**src/rtl/riscv_pkg.sv**
```systemverilog
// Shared RV32 decode constants and the multiply/divide unit state type.
package riscv_pkg;

  localparam logic [6:0] OPCODE_OP     = 7'b0110011;
  localparam logic [6:0] FUNCT7_MULDIV = 7'b0000001;

  localparam logic [2:0] F3_MUL    = 3'd0;
  localparam logic [2:0] F3_MULH   = 3'd1;
  localparam logic [2:0] F3_MULHSU = 3'd2;
  localparam logic [2:0] F3_MULHU  = 3'd3;
  localparam logic [2:0] F3_DIV    = 3'd4;
  localparam logic [2:0] F3_DIVU   = 3'd5;
  localparam logic [2:0] F3_REM    = 3'd6;
  localparam logic [2:0] F3_REMU   = 3'd7;

  typedef enum logic [1:0] {IDLE, CALC, FIXUP, DONE} mdu_state_t;

endpackage

```
**src/rtl/muldiv_unit.sv**
```systemverilog
// RV32M iterative multiply/divide unit: one bit per cycle over a shared 64-bit
// accumulator, sign fixup in a separate cycle, result held until consumed.
module muldiv_unit
  import riscv_pkg::*;
#(
  parameter int XLEN  = 32,
  parameter int CNT_W = 6
) (
  input  logic            clk,
  input  logic            reset,
  input  logic            flush,
  input  logic            in_valid,
  output logic            in_ready,
  input  logic [2:0]      funct3,
  input  logic [4:0]      rd,
  input  logic [XLEN-1:0] op_a,
  input  logic [XLEN-1:0] op_b,
  output logic            out_valid,
  input  logic            out_ready,
  output logic [XLEN-1:0] result,
  output logic [4:0]      out_rd,
  output logic            busy
);

  localparam logic [XLEN-1:0] INT_MIN = {1'b1, {(XLEN-1){1'b0}}};

  mdu_state_t        state_q, state_d;
  logic [CNT_W-1:0]  cnt_q, cnt_d;
  logic [2:0]        f3_q, f3_d;
  logic [4:0]        rd_q, rd_d;
  logic [2*XLEN-1:0] acc_q, acc_d;
  logic [XLEN-1:0]   opnd_q, opnd_d;
  logic [XLEN-1:0]   result_q, result_d;
  logic              neg_q, neg_d;
  logic              special_q, special_d;

  logic              sgn_a, sgn_b, is_div, is_rem;
  logic [XLEN-1:0]   mag_a, mag_b, quo, rem;
  logic [XLEN:0]     mul_sum, div_top, div_diff;
  logic [2*XLEN-1:0] prod;

  always_comb begin
    state_d   = state_q;
    cnt_d     = cnt_q;
    f3_d      = f3_q;
    rd_d      = rd_q;
    acc_d     = acc_q;
    opnd_d    = opnd_q;
    result_d  = result_q;
    neg_d     = neg_q;
    special_d = special_q;

    is_div = funct3[2];
    is_rem = funct3[1];
    sgn_a  = (funct3 == F3_MUL) || (funct3 == F3_MULH) || (funct3 == F3_MULHSU) ||
             (funct3 == F3_DIV) || (funct3 == F3_REM);
    sgn_b  = (funct3 == F3_MUL) || (funct3 == F3_MULH) ||
             (funct3 == F3_DIV) || (funct3 == F3_REM);
    mag_a  = (sgn_a && op_a[XLEN-1]) ? -op_a : op_a;
    mag_b  = (sgn_b && op_b[XLEN-1]) ? -op_b : op_b;

    mul_sum  = {1'b0, acc_q[2*XLEN-1:XLEN]} + {1'b0, (acc_q[0] ? opnd_q : '0)};
    div_top  = acc_q[2*XLEN-1:XLEN-1];
    div_diff = div_top - {1'b0, opnd_q};

    prod = neg_q ? -acc_q : acc_q;
    quo  = neg_q ? -acc_q[XLEN-1:0] : acc_q[XLEN-1:0];
    rem  = neg_q ? -acc_q[2*XLEN-1:XLEN] : acc_q[2*XLEN-1:XLEN];

    unique case (state_q)
      IDLE: begin
        if (in_valid && !flush) begin
          f3_d      = funct3;
          rd_d      = rd;
          cnt_d     = '0;
          special_d = 1'b0;
          state_d   = CALC;
          if (is_div) begin
            // Dividend in the low half shifts up into the remainder half.
            acc_d  = {{XLEN{1'b0}}, mag_a};
            opnd_d = mag_b;
            neg_d  = is_rem ? (sgn_a & op_a[XLEN-1])
                            : (sgn_a & (op_a[XLEN-1] ^ op_b[XLEN-1]));
            if (op_b == '0) begin
              special_d = 1'b1;
              result_d  = is_rem ? op_a : '1;
            end else if (sgn_a && op_a == INT_MIN && op_b == '1) begin
              special_d = 1'b1;
              result_d  = is_rem ? '0 : INT_MIN;
            end
            // Special results bypass CALC and surface one edge later.
            if (special_d) state_d = FIXUP;
          end else begin
            acc_d  = {{XLEN{1'b0}}, mag_b};
            opnd_d = mag_a;
            neg_d  = (sgn_a & op_a[XLEN-1]) ^ (sgn_b & op_b[XLEN-1]);
          end
        end
      end
      CALC: begin
        if (f3_q[2]) begin
          if (!div_diff[XLEN]) acc_d = {div_diff[XLEN-1:0], acc_q[XLEN-2:0], 1'b1};
          else                 acc_d = {div_top[XLEN-1:0], acc_q[XLEN-2:0], 1'b0};
        end else begin
          acc_d = {mul_sum, acc_q[XLEN-1:1]};
        end
        cnt_d = cnt_q + 1'b1;
        if (cnt_q == CNT_W'(XLEN-1)) state_d = FIXUP;
      end
      FIXUP: begin
        if (!special_q) begin
          unique case (f3_q)
            F3_MUL:                     result_d = prod[XLEN-1:0];
            F3_MULH, F3_MULHSU, F3_MULHU: result_d = prod[2*XLEN-1:XLEN];
            F3_DIV, F3_DIVU:            result_d = quo;
            default:                    result_d = rem;
          endcase
        end
        state_d = DONE;
      end
      DONE: begin
        if (out_ready) state_d = IDLE;
      end
      default: state_d = IDLE;
    endcase

    if (flush) state_d = IDLE;
  end

  // Control plus the externally visible result/tag registers.
  always_ff @(posedge clk) begin
    if (reset) begin
      state_q  <= IDLE;
      result_q <= '0;
      rd_q     <= '0;
    end else begin
      state_q  <= state_d;
      result_q <= result_d;
      rd_q     <= rd_d;
    end
  end

  always_ff @(posedge clk) begin
    cnt_q     <= cnt_d;
    f3_q      <= f3_d;
    acc_q     <= acc_d;
    opnd_q    <= opnd_d;
    neg_q     <= neg_d;
    special_q <= special_d;
  end

  assign in_ready  = (state_q == IDLE);
  assign busy      = (state_q != IDLE);
  assign out_valid = (state_q == DONE);
  assign result    = result_q;
  assign out_rd    = rd_q;

endmodule
```
**config.mk**
```make
export PLATFORM = ihp-sg13g2
export DESIGN_NAME = muldiv_unit
export DESIGN_NICKNAME = d
export VERILOG_FILES = /design/src/rtl/riscv_pkg.sv /design/src/rtl/muldiv_unit.sv
export SDC_FILE = /design/constraint.sdc
export NUM_CORES = 1
export LEC_CHECK = 0
export BUFFER_PORTS_ARGS = -buffer_cell sg13g2_buf_2
export CELL_PAD_IN_SITES_DETAIL_PLACEMENT = 1
export CELL_PAD_IN_SITES_GLOBAL_PLACEMENT = 2
export CORE_UTILIZATION = 35
export CTS_BUF_LIST = sg13g2_buf_8
export CTS_CLUSTER_DIAMETER = 40
export DETAILED_ROUTE_END_ITERATION = 10
export PLACE_DENSITY_LB_ADDON = 0.15
export RECOVER_POWER = 50
export SLEW_MARGIN = 20
export SYNTH_ARGS = -nofsm -noshare
export SYNTH_HDL_FRONTEND = slang
export SYNTH_SLANG_ARGS = --single-unit
```
**constraint.sdc**
```tcl
create_clock -name clk -period 4.05 [get_ports clk]
set_clock_uncertainty 0.1 [all_clocks]
set_input_delay 0.81 -clock clk [delete_from_list [all_inputs] [get_ports clk]]
set_output_delay 0.81 -clock clk [all_outputs]
set_load 0.1 [all_outputs]
```
Yosys cells after proc, flatten, opt, wreduce, memory -nomap -nowiden

Cells that the tools add are included.

Add/subtract/negate cells: 8
Bitwise logic cells: 5
Reductions and logical operators: 26
Equal/unequal tests: 21
Mux-type cells: 36

Operators by type and width:

| operator             | number |
|---|---|
| $mux 32              | 14 |
| $mux 64              | 4 |
| $neg 32->32          | 4 |
| $pmux 64 s2          | 1 |
| $pmux 32 s3          | 1 |
| $eq 32x32->1 const B | 2 |
| $neg 64->64          | 1 |
| $pmux 32 s2          | 1 |
| $add 32x32->33       | 1 |
| $sub 33x32->33       | 1 |
| $logic_not 32->1     | 1 |
| $eq 3x3->1 const B   | 4 |
| $pmux 6 s2           | 1 |
| $mux 2               | 5 |
| $eq 3x2->1 const B   | 3 |
| $pmux 2 s4           | 1 |
| $mux 1               | 7 |
| $add 6x1->6 const B  | 1 |
| $eq 3x1->1 const B   | 2 |
| $eq 6x5->1 const B   | 1 |
| $logic_not 3->1      | 2 |
| $logic_or 1x1->1     | 6 |
| $mux 6               | 1 |
| $ne 2x1->1 const B   | 3 |
| 15 further kinds     | 28 |

Word-level logic and storage cells: 105
Output and inout port bits: 40
Register bits after elaboration: 146
Bits of input ports: 77

Longest topological paths before layout

Gate-level depths: netlist of the first run.

Word-level depth: 16
Gate-level depth with buffers: 21
Mapped depth without buffers: 14

Worst setup path after synthesis of the first run

No wires, ideal clock.

Path kind: in2reg
From: in op_a[0]
To: reg result_q[9] (netlist: result[9])
Arrival: 3.052 ns
Library setup time: 0.120 ns
Path buffers: 5
Slack: 0.778 ns
Cell stages on the path: 19
Required time: 3.830 ns
Path through: buf_8 > or4_1 > buf_4 > nor4_2 > nand4_1 > nor4_2 > nand4_1 > nor3_2 > nand3_1 > nor3_2 > a22oi_1 > nor2_2 > a22oi_1 > buf_4 > nand2b_2 > buf_8 > buf_16 > a21oi_2 > a21o_1

Word-level cells in the longest chain between the ends: 5

Ends and longest elaborated chain:

| element                        | RTL line           | source |
|---|---|---|
| start, declared                | muldiv_unit.sv:16  | `input logic [XLEN-1:0] op_a,` |
| $eq 32x32->1                   | muldiv_unit.sv:87  | `end else if (sgn_a && op_a == INT_MIN && op_b == '1) begin` |
| $logic_and 1x1->1 (2 in a row) | muldiv_unit.sv:87  |  |
| $ne 3x1->1 (no line)           | -                  |  |
| $reduce_and 5->1 (no line)     | -                  |  |
| end signal, assigned           | muldiv_unit.sv:138 | `result_q <= result_d;` |
| end, declared                  | muldiv_unit.sv:33  | `logic [XLEN-1:0] result_q, result_d;` |

Every way passes these cells.
A chain may end at the register's enable or synchronous reset.

Final worst setup path of the first run

From: in op_b[0]
To: reg result_q[16] (netlist: result[16])

Word-level cells in the longest chain between the ends: 5
Elaborated cells between the ends (all ways): 9
Those cells by class: eq/ne (2); mux (4); reduce/logical (3)

Ends and longest elaborated chain:

| element          | RTL line          | source |
|---|---|---|
| start, declared  | muldiv_unit.sv:17 | `input logic [XLEN-1:0] op_b,` |
| $logic_not 32->1 | muldiv_unit.sv:84 | `if (op_b == '0) begin` |
| $mux 32          | muldiv_unit.sv:84 |  |
| $mux 32          | muldiv_unit.sv:78 | `if (is_div) begin` |
| $mux 32          | muldiv_unit.sv:72 | `if (in_valid && !flush) begin` |
| $pmux 32 s2      | muldiv_unit.sv:70 | `unique case (state_q)` |

Several ways; a longest one is shown, not always the timed one. The select of a mux whose other input is x is not followed.

==> parameters.txt, run 1 <==
Parameter                              Value

Run status
  Violations in the final reports    fanout limit
  Outcome    finished with violations

Floorplan
  Die outline area    103000 sq um
  Std-Cell Core Area    81100 sq um
  Well tap count    0
  Initial Utilization    35.5%
  Number of placement rows    75
  Height of the chip    322 microns
  Ports placed on the boundary    117
  Floorplan die width    322 microns

Critical path
  Termination of the worst setup path    result[16]$_SDFFE_PP0P_
  Worst EP required    4.14 ns
  Cell depth of the worst flop-to-flop path    16
  Launching element of the worst setup path    op_b[0]
  Levels on crit path    15
  Kind of cell adding the most delay to the critical path    simple AND/OR/NAND/NOR gates
  Worst Setup End Kind    flip-flop
  Critical R2R Capture    acc_q[35]$_SDFFCE_PN0P_
  Ordered list of cells on the worst path    buf_1, nor4_1, nand4_1, nor4_2, nand4_1, nor4_2, nand2_2, or2_1, nor4_2, a22oi_1, nor2_2, a22oi_1, nand2b_2, buf_1, o21ai_1
  Largest fanout on the critical path    8
  Beginning of the worst register-to-register path    opnd_q[0]$_DFFE_PP_
  Delay of the slowest critical-path stage    0.33 ns
  CP Data Arrival Time    3.85 ns
  Type of origin of the critical path    input port
  Class of the most critical setup path    in2reg
  Register-to-register setup slack    0.43 ns
  CP max stage cell    nor4_2
  Number of buffers and inverters on the critical path    2
  Most frequent cell on the critical path    nor4_2

Power
  Clock network fraction of total power    21.0%
  Logic gate share of total power    42.2%
  Worst IR drop on VDD    11.5 mV
  P_int    4.23 mW
  PnR Total Power    6.88 mW
  Fraction of power consumed by sequential logic    36.8%
  Fraction of power spent switching nets    38.4%
  Total leakage power    2970 nW
  Net switching power    2.64 mW
  Power density relative to cell area    221 nW/um^2

Clock network
  Inserted Clock Buffers    49
  Count of cells resized by post-cts repair    0
  Skew-Pair Late Insertion Delay    0.34 ns
  Count of hold-fix buffers inserted at cts    0
  CTS Root Buffer Type    buf_8
  TritonCTS clock tree    built
  CTS Buffer Depth    3
  H-tree level count    5
  Number of setup buffers added after CTS    0
  Sinks on the clock net    146
  CTS clk-pin slew, worst paths    0.03 ns

STA
  Final cycle utilization of the critical path    92.9%
  Tightest hold margin    0.178 ns
  Pins Over Slew Limit    0
  Max-slew headroom at the worst pin    75.9%
  Number of hold-slack violations in the final timing report    0
  Final Critical Period    3.76 ns
  Max Clk Rate    266 MHz
  Max-fanout violation count    1
  Setup tns final    0 ns
  Setup-violating endpoint count in the final report    0
  RSZ-0062 raised after global routing    false
  Worst-Margin Slew    0.604 ns

Min path
  Path class of the lowest-slack min-delay path    reg2reg

Cells and area
  Fraction of final layout cells sized beyond drive strength 1    5.45%
  Net count of the finished layout    2726
  Final Util    38.3%
  Number of diodes added for antenna fixing    0
  Post-route non-filler standard cell count    2661
  Area Growth Syn to Fin    8.06%

Routing
  Antenna-violating nets left    0
  Routed wirelength normalized by instance count    31.6 microns
  Total wire length    84100 microns
  Detailed Routing Iterations Pass 1    5
  First-iteration detailed-routing DRC count    951
  Via total after detailed routing    16857
  Number of vias per cell after detailed routing    6.33
  Number of DRC violations after detailed routing    0

Logic synthesis
  Post-synthesis sequential area ratio    24.9%
  Syn Std Cell Area    28800 sq um
  Register bit total from synthesis    146
  Mapped Cells    2425
  Count of cell types in the netlist    38
  Per-instance average area after synthesis    11.9 sq um
  Synth warn    1

Global routing
  Initial antenna violation count    0
  First-pass GRT wire length    127000 microns
  Maximum number of pins on one net before global-route repair    17
  Leftover overflow at the end of global routing    0
  Overall routing resource usage    10.6%
  Via count of the first global-routing pass    17554

Run
  Max-cap violations    0

Placed design
  Half-perimeter wire length after detailed placement    69700 microns
  Placed insts    2598
  RD Place Congestion    0.525
  Buffers added on ports    116
cells by family (layout without fill, tap and decap cells):
group | count (synthesis) | after routing | synth area share (%)
AOI/OAI and AO/OA | 643 | 643 | 21.9
buffers and inverters | 408 | 499 | 10.8
muxes | 40 | 40 | 2.52
xor gates and xnor gates | 178 | 178 | 8.98
and+or+nand+nor | 1009 | 1009 | 30.9
other | 1 | 146 | 0.0252
DFF | 146 | 146 | 24.9
flip-flops by register name, summed over array words and instances (netlist names):
signal,flops
acc_q,64
cnt_q,6
f3_q,3
neg_q,1
opnd_q,32
out_rd,5
result,32
special_q,1
state_q,2
Yosys cell counts (all sizes together):
library cell	count	area, sq um
a21o	38	483
a21oi	204	1860
a221oi	37	537
a22oi	67	727
and2	43	390
and3	21	267
and4	5	72.6
buf	330	2690
dfrbpq	146	7150
inv	78	425
mux2	40	726
nand2	350	2540
nand2b	54	495
nand3	94	853
nand3b	8	102
nand4	56	610
nor2	159	1160
nor2b	49	452
nor3	59	579
nor4	30	414
o21ai	297	2690
or2	40	363
or3	10	127
or4	31	450
tiehi	1	7.26
xnor2	105	1520
xor2	73	1060
worst min-delay path by stage:
stage | depth (start not counted) | start | end | slack (ns)
4_1_cts | 2 | opnd_q[6]$_DFFE_PP_ | opnd_q[6]$_DFFE_PP_ | 0.18
3_5_place_dp | 2 | opnd_q[6]$_DFFE_PP_ | opnd_q[6]$_DFFE_PP_ | 0.17
6_report | 2 | opnd_q[6]$_DFFE_PP_ | opnd_q[6]$_DFFE_PP_ | 0.18
3_3_place_gp | 2 | opnd_q[6]$_DFFE_PP_ | opnd_q[6]$_DFFE_PP_ | 0.17
2_1_floorplan | 2 | acc_q[23]$_DFFE_PP_ | acc_q[23]$_DFFE_PP_ | 0.17
5_1_grt | 2 | opnd_q[6]$_DFFE_PP_ | opnd_q[6]$_DFFE_PP_ | 0.20
layout by cell type, fill, tap and decap left out, drive strengths merged, types with 54 or more instances in the layout:
cell	count
buf	407
tiehi	146
nand4	56
nor3	59
inv	92
xor2	73
a21oi	204
a22oi	67
nor2	159
nand3	94
xnor2	105
o21ai	297
nand2	350
nand2b	54
dfrbpq	146
routing by layer:
layer	track usage, %	routed length [microns]	vias up	part of all wire (%)
Metal1	-	-	8643	-
Metal4	0.0904	1910	2	2.3
Metal2	24.2	40900	7956	49
Metal3	18.6	41200	256	49
Metal5	0	9	-	0.011
worst reg2reg max path: cells and delay by family, from the launching register on:
| kind | cells | stage delay [ns] |
|---|---|---|
| flip-flops | 1 | 0.25 |
| AND/OR/NAND/NOR | 8 | 1.51 |
| AO/OA/AOI/OAI | 5 | 0.77 |
| XOR/XNOR | 1 | 0.42 |
| buffers and inverters | 2 | 0.45 |
layout make-up:
cell class	count	area, sq um
Fill cell	6283	50000
Multi-Input combinational cell	1870	18500
Sequential cell	146	7150
Timing Repair Buffer	358	2740
Clock buffer	49	1160
Tie cell	146	1060
Inverter	78	425
Clock inverter	14	76.2
stage by stage:
stage | setup slack (ns) | area [sq um]
after global placement | 0.231 | 29900
final | 0.289 | 31100
after floorplan | 0.778 | 29800
after global routing | 0.0633 | 31100
after CTS | 0.440 | 31200
after detailed placement | 0.0781 | 29900
power by group through the flow:
stage	Clock, mW	Sequential (mW)	Combinational (mW)
global route	1.55	2.57	3.25
floorplan	0	2.33	2.31
detailed placement	0	2.55	2.88
global placement	0	2.55	2.82
finish	1.45	2.53	2.90
CTS	1.47	2.54	2.90
No activity file was read; power rests on OpenSTA's default activity.
==> run 2, diff against run 1 <==
==> constraint.sdc (replaced) <==
create_clock -name clk -period 3.8 [get_ports clk]
set_clock_uncertainty 0.1 [all_clocks]
set_input_delay 0.76 -clock clk [delete_from_list [all_inputs] [get_ports clk]]
set_output_delay 0.76 -clock clk [all_outputs]
set_load 0.1 [all_outputs]
==> run 2 against run 1 <==
The flow still finishes with violations (fanout limit). Clock power grew 5%. Cell area grew 0.72%. Critical endpoint is now result[4]$_SDFFE_PP0P_. Final cell count grew 0.83%. Utilization grew 0.28 points. Power grew 7.4%. Largest power group unchanged. Critical path depth grew 1. Routed wire length grew 0.17%. Sequential cell count is the same. Setup slack gained 0.083 ns. Register-to-register slack lost 0.03 ns. Sequential share of layout area shrank 0.16 points. Critical path type unchanged.
==> parameters.txt, run 2 (synthesized netlist as in run 1, its figures left out) <==
Parameter                              Value

Routing
  Number of DRC violations after detailed routing    0 (unchanged)
  Number of vias per cell after detailed routing    6.23 (-1.6%)
  Via total after detailed routing    16719 (-0.82%)
  Antenna-violating nets left    0 (unchanged)
  Detailed Routing Iterations Pass 1    4 (-1)
  First-iteration detailed-routing DRC count    818 (-14%)
  Routed wirelength normalized by instance count    31.4 microns (-0.65%)
  Total wire length    84200 microns (+0.17%)

Floorplan
  Ports placed on the boundary    117 (unchanged)
  Height of the chip    322 microns (unchanged)
  Number of placement rows    75 (unchanged)
  Floorplan die width    322 microns (unchanged)
  Well tap count    0 (unchanged)
  Die outline area    103000 sq um (unchanged)
  Std-Cell Core Area    81100 sq um (unchanged)
  Initial Utilization    35.5% (unchanged)

Critical path
  Largest fanout on the critical path    8 (unchanged)
  Kind of cell adding the most delay to the critical path    simple AND/OR/NAND/NOR gates
  Class of the most critical setup path    in2reg
  Delay of the slowest critical-path stage    0.28 ns (-0.05 ns)
  Cell depth of the worst flop-to-flop path    19 (+3)
  Worst EP required    3.92 ns (-0.22 ns)
  Register-to-register setup slack    0.40 ns (-0.03 ns)
  Critical R2R Capture    acc_q[53]$_SDFFCE_PN0P_
  Most frequent cell on the critical path    nor4_2
  CP Data Arrival Time    3.55 ns (-0.30 ns)
  Number of buffers and inverters on the critical path    2 (unchanged)
  CP max stage cell    nand2b_2
  Worst Setup End Kind    flip-flop
  Ordered list of cells on the worst path    buf_2, nor4_1, nand4_1, nor4_2, nand4_1, nor4_2, nand2_2, or2_1, nor4_2, a22oi_1, nor2_2, a22oi_1, nand2b_2, buf_2, a21oi_1, a21o_1
  Beginning of the worst register-to-register path    opnd_q[0]$_DFFE_PP_
  Type of origin of the critical path    input port

Global routing
  First-pass GRT wire length    127000 microns (+0.31%)
  Maximum number of pins on one net before global-route repair    17 (unchanged)
  Initial antenna violation count    0 (unchanged)
  Via count of the first global-routing pass    17843 (+1.6%)
  Overall routing resource usage    10.7% (+0.12 points)
  Leftover overflow at the end of global routing    0 (unchanged)

Cells and area
  Area Growth Syn to Fin    8.84%
  Final Util    38.6% (+0.28 points)
  Fraction of final layout cells sized beyond drive strength 1    5.81% (+0.37 points)
  Largest register FFs    64 (unchanged)
  Biggest register    acc_q
  Most used cells in the layout excluding fill and tap cells    349 x nand2_1, 297 x o21ai_1, 294 x buf_1, 202 x a21oi_1, 157 x nor2_1
  Most common library cell in the layout ignoring fill and taps    nand2_1
  Post-route non-filler standard cell count    2683 (+0.83%)
  Number of diodes added for antenna fixing    0 (unchanged)
  Net count of the finished layout    2748 (+0.81%)

Clock network
  H-tree level count    5 (unchanged)
  Count of cells resized by post-cts repair    0 (unchanged)
  Sinks on the clock net    146 (unchanged)
  Skew-Pair Late Insertion Delay    0.34 ns (about the same)
  Inserted Clock Buffers    49 (unchanged)
  CTS clk-pin slew, worst paths    0.03 ns (about the same)
  TritonCTS clock tree    built
  CTS Buffer Depth    3 (unchanged)
  Number of setup buffers added after CTS    0 (unchanged)
  Count of hold-fix buffers inserted at cts    0 (unchanged)
  CTS Root Buffer Type    buf_8

Placed design
  Buffers added on ports    116 (unchanged)
  Placed insts    2617 (+0.73%)
  Half-perimeter wire length after detailed placement    70200 microns (+0.75%)
  RD Place Congestion    0.521 (-0.74%)

STA
  Setup tns final    0 ns (unchanged)
  Max-fanout violation count    1 (unchanged)
  Max Clk Rate    292 MHz
  Number of hold-slack violations in the final timing report    0 (unchanged)
  Setup-violating endpoint count in the final report    0 (unchanged)
  Max-slew headroom at the worst pin    74.6% (-1.3 points)
  Pins Over Slew Limit    0 (unchanged)
  Final Critical Period    3.43 ns
  RSZ-0062 raised after global routing    false
  Worst-Margin Slew    0.638 ns (+0.0337 ns)
  Final cycle utilization of the critical path    90.2%

Min path
  Path class of the lowest-slack min-delay path    reg2reg
  HP Start    opnd_q[24]$_DFFE_PP_
  Hold path cells    2 (unchanged)
  Worst min-delay path endpoint    opnd_q[24]$_DFFE_PP_

Power
  Power density relative to cell area    236 nW/um^2 (+6.7%)
  Worst IR drop on VDD    6.20 mV (-46%)
  Total leakage power    2950 nW (-0.64%)

Run status
  Violations in the final reports    fanout limit
  Outcome    finished with violations

Run
  Max-cap violations    0 (unchanged)
[run 2: cell count changes in the layout (fill, tap and decap cells not counted), sizes merged]
cell / before / now
buf: 407 / 429
[run 2: report_power, final]
| part | total (mW) | switching, mW | internal (mW) |
|---|---|---|---|
| sequential | 2.71 | 0.286 | 2.43 |
| clock | 1.52 | 0.562 | 0.955 |
| combinational | 3.16 | 1.97 | 1.19 |
[run 2: worst max path at each step]
stage / end / slack (ns) / cells after the start / from
6_report: result[4]$_SDFFE_PP0P_ / 0.37 / 16 / op_b[0]
5_1_grt: result[29]$_SDFFE_PP0P_ / 0.05 / 16 / op_b[0]
4_1_cts: acc_q[53]$_SDFFCE_PN0P_ / 0.25 / 18 / opnd_q[0]$_DFFE_PP_
3_5_place_dp: result[1]$_SDFFE_PP0P_ / 0.12 / 16 / op_b[0]
3_3_place_gp: result[11]$_SDFFE_PP0P_ / 0.19 / 16 / op_b[0]
2_1_floorplan: result[9]$_SDFFE_PP0P_ / 0.58 / 19 / op_a[0]
[run 2: stage by stage]
step / setup WS (ns) / hold WS (ns) / cell area [sq um] / power [mW]
5_1_grt: 0.0453 / 0.198 / 31300 / 7.91
3_5_place_dp: 0.116 / 0.176 / 30100 / 5.86
4_1_cts: 0.249 / 0.184 / 31400 / 7.41
3_3_place_gp: 0.190 / 0.172 / 30100 / 5.78
6_report: 0.371 / 0.184 / 31300 / 7.39
2_1_floorplan: 0.578 / 0.173 / 29800 / 4.95
[run 2: layout make-up]
cell class / count / area [sq um]
clock buffers: 49 / 1160
clock inverters: 14 / 76.2
fillers: 6318 / 49800
inverters: 78 / 425
multi-input cells: 1870 / 18500
flip-flops and latches: 146 / 7150
tie cells: 146 / 1060
repair buffers: 380 / 2960
[run 2: worst min-delay path: cells and delay by family, from the launching register on]
family           cells  cell delay [ns]
AO/OA/AOI/OAI        1             0.04
flip-flops           1             0.17
AND/OR/NAND/NOR      1             0.04
[run 2: metal layers]
metal	vias up	routed length (microns)	global-route usage [%]	part of all wire, %
Metal2	7786	41600	24.2	49
Metal1	8691	-	-	-
Metal3	238	40900	19.0	49
Metal4	4	1620	0.144	1.9
Metal5	-	51	0	0.061
==> run 3, diff against run 2 <==
--- a/config.mk
+++ b/config.mk
@@ -8,13 +8,14 @@
 export BUFFER_PORTS_ARGS = -buffer_cell sg13g2_buf_2
 export CELL_PAD_IN_SITES_DETAIL_PLACEMENT = 1
 export CELL_PAD_IN_SITES_GLOBAL_PLACEMENT = 2
-export CORE_UTILIZATION = 35
+export CORE_UTILIZATION = 38
 export CTS_BUF_LIST = sg13g2_buf_8
 export CTS_CLUSTER_DIAMETER = 40
 export DETAILED_ROUTE_END_ITERATION = 10
+export GPL_ROUTABILITY_DRIVEN = 1
 export PLACE_DENSITY_LB_ADDON = 0.15
 export RECOVER_POWER = 50
-export SLEW_MARGIN = 20
+export SLEW_MARGIN = 30
 export SYNTH_ARGS = -nofsm -noshare
 export SYNTH_HDL_FRONTEND = slang
 export SYNTH_SLANG_ARGS = --single-unit
==> run 3 against run 2 <==
The run still ends with fanout limit unresolved. Setup slack lost 0.094 ns. Utilization grew 3.2 points. Register-to-register slack improved by 0.04 ns. Power about the same. Hold slack improved by 0.0063 ns. Maximum frequency fell by 2.7%. Sequential power about the same. Combinational power fell by 1%. Die area down 7.1%. Largest power group unchanged.
==> parameters.txt, run 3 (synthesized netlist as in run 1, its figures left out) <==
Parameter                              Value

Run status
  Outcome    finished with violations
  Violations in the final reports    fanout limit

Routing
  Via total after detailed routing    16960 (+1.4%)
  Routed wirelength normalized by instance count    31.2 microns (-0.45%)
  Detailed Routing Iterations Pass 1    5 (+1)
  Antenna-violating nets left    0 (unchanged)
  Total wire length    83500 microns (-0.79%)
  Number of DRC violations after detailed routing    0 (unchanged)
  First-iteration detailed-routing DRC count    954 (+17%)
  Number of vias per cell after detailed routing    6.34 (+1.8%)

Clock network
  Inserted Clock Buffers    49 (unchanged)
  Count of cells resized by post-cts repair    0 (unchanged)
  CTS clk-pin slew, worst paths    0.03 ns (about the same)
  CTS Buffer Depth    3 (unchanged)
  Skew-Pair Late Insertion Delay    0.34 ns (about the same)
  Sinks on the clock net    146 (unchanged)
  Number of setup buffers added after CTS    0 (unchanged)
  H-tree level count    5 (unchanged)
  Count of hold-fix buffers inserted at cts    0 (unchanged)
  TritonCTS clock tree    built
  CTS Root Buffer Type    buf_8

Critical path
  Delay of the slowest critical-path stage    0.28 ns (about the same)
  Termination of the worst setup path    result[11]$_SDFFE_PP0P_
  Register-to-register setup slack    0.44 ns (+0.04 ns)
  Beginning of the worst register-to-register path    opnd_q[0]$_DFFE_PP_
  Worst EP required    3.92 ns (about the same)
  Launching element of the worst setup path    op_a[0]
  CP max stage cell    nor4_1
  Critical R2R Capture    acc_q[56]$_SDFFCE_PN0P_
  CP Data Arrival Time    3.64 ns (+0.09 ns)
  Worst Setup End Kind    flip-flop
  Largest fanout on the critical path    7 (-1)
  Type of origin of the critical path    input port
  Cell depth of the worst flop-to-flop path    16 (-3)
  Most frequent cell on the critical path    a22oi_1
  Ordered list of cells on the worst path    buf_2, or4_1, nor4_1, nand4_1, nor4_2, nand4_1, nor3_2, nand3_1, nor3_2, a22oi_1, nor2_2, a22oi_1, buf_1, nor2b_1, a22oi_1, inv_1
  Class of the most critical setup path    in2reg

STA
  Final cycle utilization of the critical path    92.7% (+2.5 points)
  Worst-Margin Slew    0.685 ns (+0.0470 ns)
  RSZ-0062 raised after global routing    false
  Max-fanout violation count    1 (unchanged)
  Max Clk Rate    284 MHz (-2.7%)
  Final Critical Period    3.52 ns (+0.0942 ns)
  Setup-violating endpoint count in the final report    0 (unchanged)
  Max-slew headroom at the worst pin    72.7% (-1.9 points)
  Pins Over Slew Limit    0 (unchanged)
  Number of hold-slack violations in the final timing report    0 (unchanged)
  Setup tns final    0 ns (unchanged)

Placed design
  RD Place Congestion    0.524 (+0.61%)
  Placed standard-cell area    30100 sq um (-0.20%)
  Half-perimeter wire length after detailed placement    69200 microns (-1.5%)
  Buffers added on ports    116 (unchanged)

Global routing
  First-pass GRT wire length    127000 microns (-0.36%)
  Initial antenna violation count    0 (unchanged)
  Overall routing resource usage    11.3% (+0.51 points)
  Leftover overflow at the end of global routing    0 (unchanged)
  Maximum number of pins on one net before global-route repair    17 (unchanged)
  Via count of the first global-routing pass    17741 (-0.57%)

Floorplan
  Well tap count    0 (unchanged)
  Height of the chip    310 microns (-3.6%)
  Number of placement rows    72 (-4.0%)
  Initial Utilization    38.5% (+3.0 points)
  Die outline area    96200 sq um (-7.1%)
  Std-Cell Core Area    74700 sq um (-7.9%)
  Ports placed on the boundary    117 (unchanged)
  Floorplan die width    310 microns (-3.6%)

Power
  Fraction of power spent switching nets    38.5% (+0.38 points)
  Logic gate share of total power    42.3% (-0.4 points)
  P_int    4.54 mW (-0.64%)
  Net switching power    2.85 mW (+0.95%)
  Total leakage power    2560 nW (-13%)
  Worst IR drop on VDD    6.68 mV (+7.7%)
  Power density relative to cell area    237 nW/um^2 (+0.26%)
  Fraction of power consumed by sequential logic    36.6% (about the same)
  Clock network fraction of total power    21.1% (+0.5 points)

Cells and area
  Most used cells in the layout excluding fill and tap cells    349 x nand2_1, 297 x o21ai_1, 286 x buf_1, 202 x a21oi_1, 157 x nor2_1
  Number of diodes added for antenna fixing    0 (unchanged)
  Most common library cell in the layout ignoring fill and taps    nand2_1
  Largest register FFs    64 (unchanged)
  Net count of the finished layout    2739 (-0.33%)
  Final Cell Area    31200 sq um (-0.30%)
  Biggest register    acc_q
  Fraction of final layout cells sized beyond drive strength 1    5.76% (-0.055 points)
  Area Growth Syn to Fin    8.51%

Min path
  Path class of the lowest-slack min-delay path    reg2reg
  HP Start    result[21]$_SDFFE_PP0P_

Run
  Max-cap violations    0 (unchanged)
run 3: per-layer routing:
layer   global-route usage (%)  wire (microns)  vias up  part of all wire, %
Metal3                    19.5           40400      303                   48
Metal5                       0               0        -                    0
Metal2                    26.0           41100     7970                   49
Metal1                       -               -     8687                    -
Metal4                   0.141            2070        0                  2.5
run 3: power groups by stage:
stage | sequential [mW] | combinational, mW | clock, mW
after detailed placement | 2.73 | 3.09 | 0
after CTS | 2.71 | 3.11 | 1.58
final | 2.71 | 3.12 | 1.56
after global routing | 2.75 | 3.49 | 1.66
after global placement | 2.72 | 3.03 | 0
after floorplan | 2.48 | 2.47 | 0
run 3: final cells by class:
type,instances,area (sq um)
Multi-Input combinational cell,1870,18500
Fill cell,5777,43500
Clock inverter,14,76.2
Inverter,78,425
Timing Repair Buffer,371,2880
Tie cell,146,1060
Clock buffer,49,1160
Sequential cell,146,7150
run 3: critical path: cells and delay by family:
kind	cells	cell delay [ns]
AO/OA/AOI/OAI	3	0.39
buffers and inverters	3	0.32
AND/OR/NAND/NOR	10	2.15
run 3: worst min path at each step:
stage / endpoint / slack [ns] / depth (start not counted)
detailed placement: result[17]$_SDFFE_PP0P_ / 0.19 / 2
CTS: result[17]$_SDFFE_PP0P_ / 0.19 / 2
finish: result[21]$_SDFFE_PP0P_ / 0.19 / 2
global placement: result[30]$_SDFFE_PP0P_ / 0.18 / 2
global route: result[17]$_SDFFE_PP0P_ / 0.21 / 2
floorplan: acc_q[23]$_DFFE_PP_ / 0.17 / 2
run 3: per-stage QoR:
step	util [%]	total power [mW]	hold slack, ns	worst slack, ns	cells
CTS	41.9	7.40	0.193	0.470	2674
finish	41.8	7.39	0.191	0.277	2674
detailed placement	40.3	5.82	0.187	0.110	2611
floorplan	-	4.95	0.173	0.578	2570
global placement	40.3	5.75	0.177	0.257	2611
global route	41.8	7.90	0.212	0.0603	2674
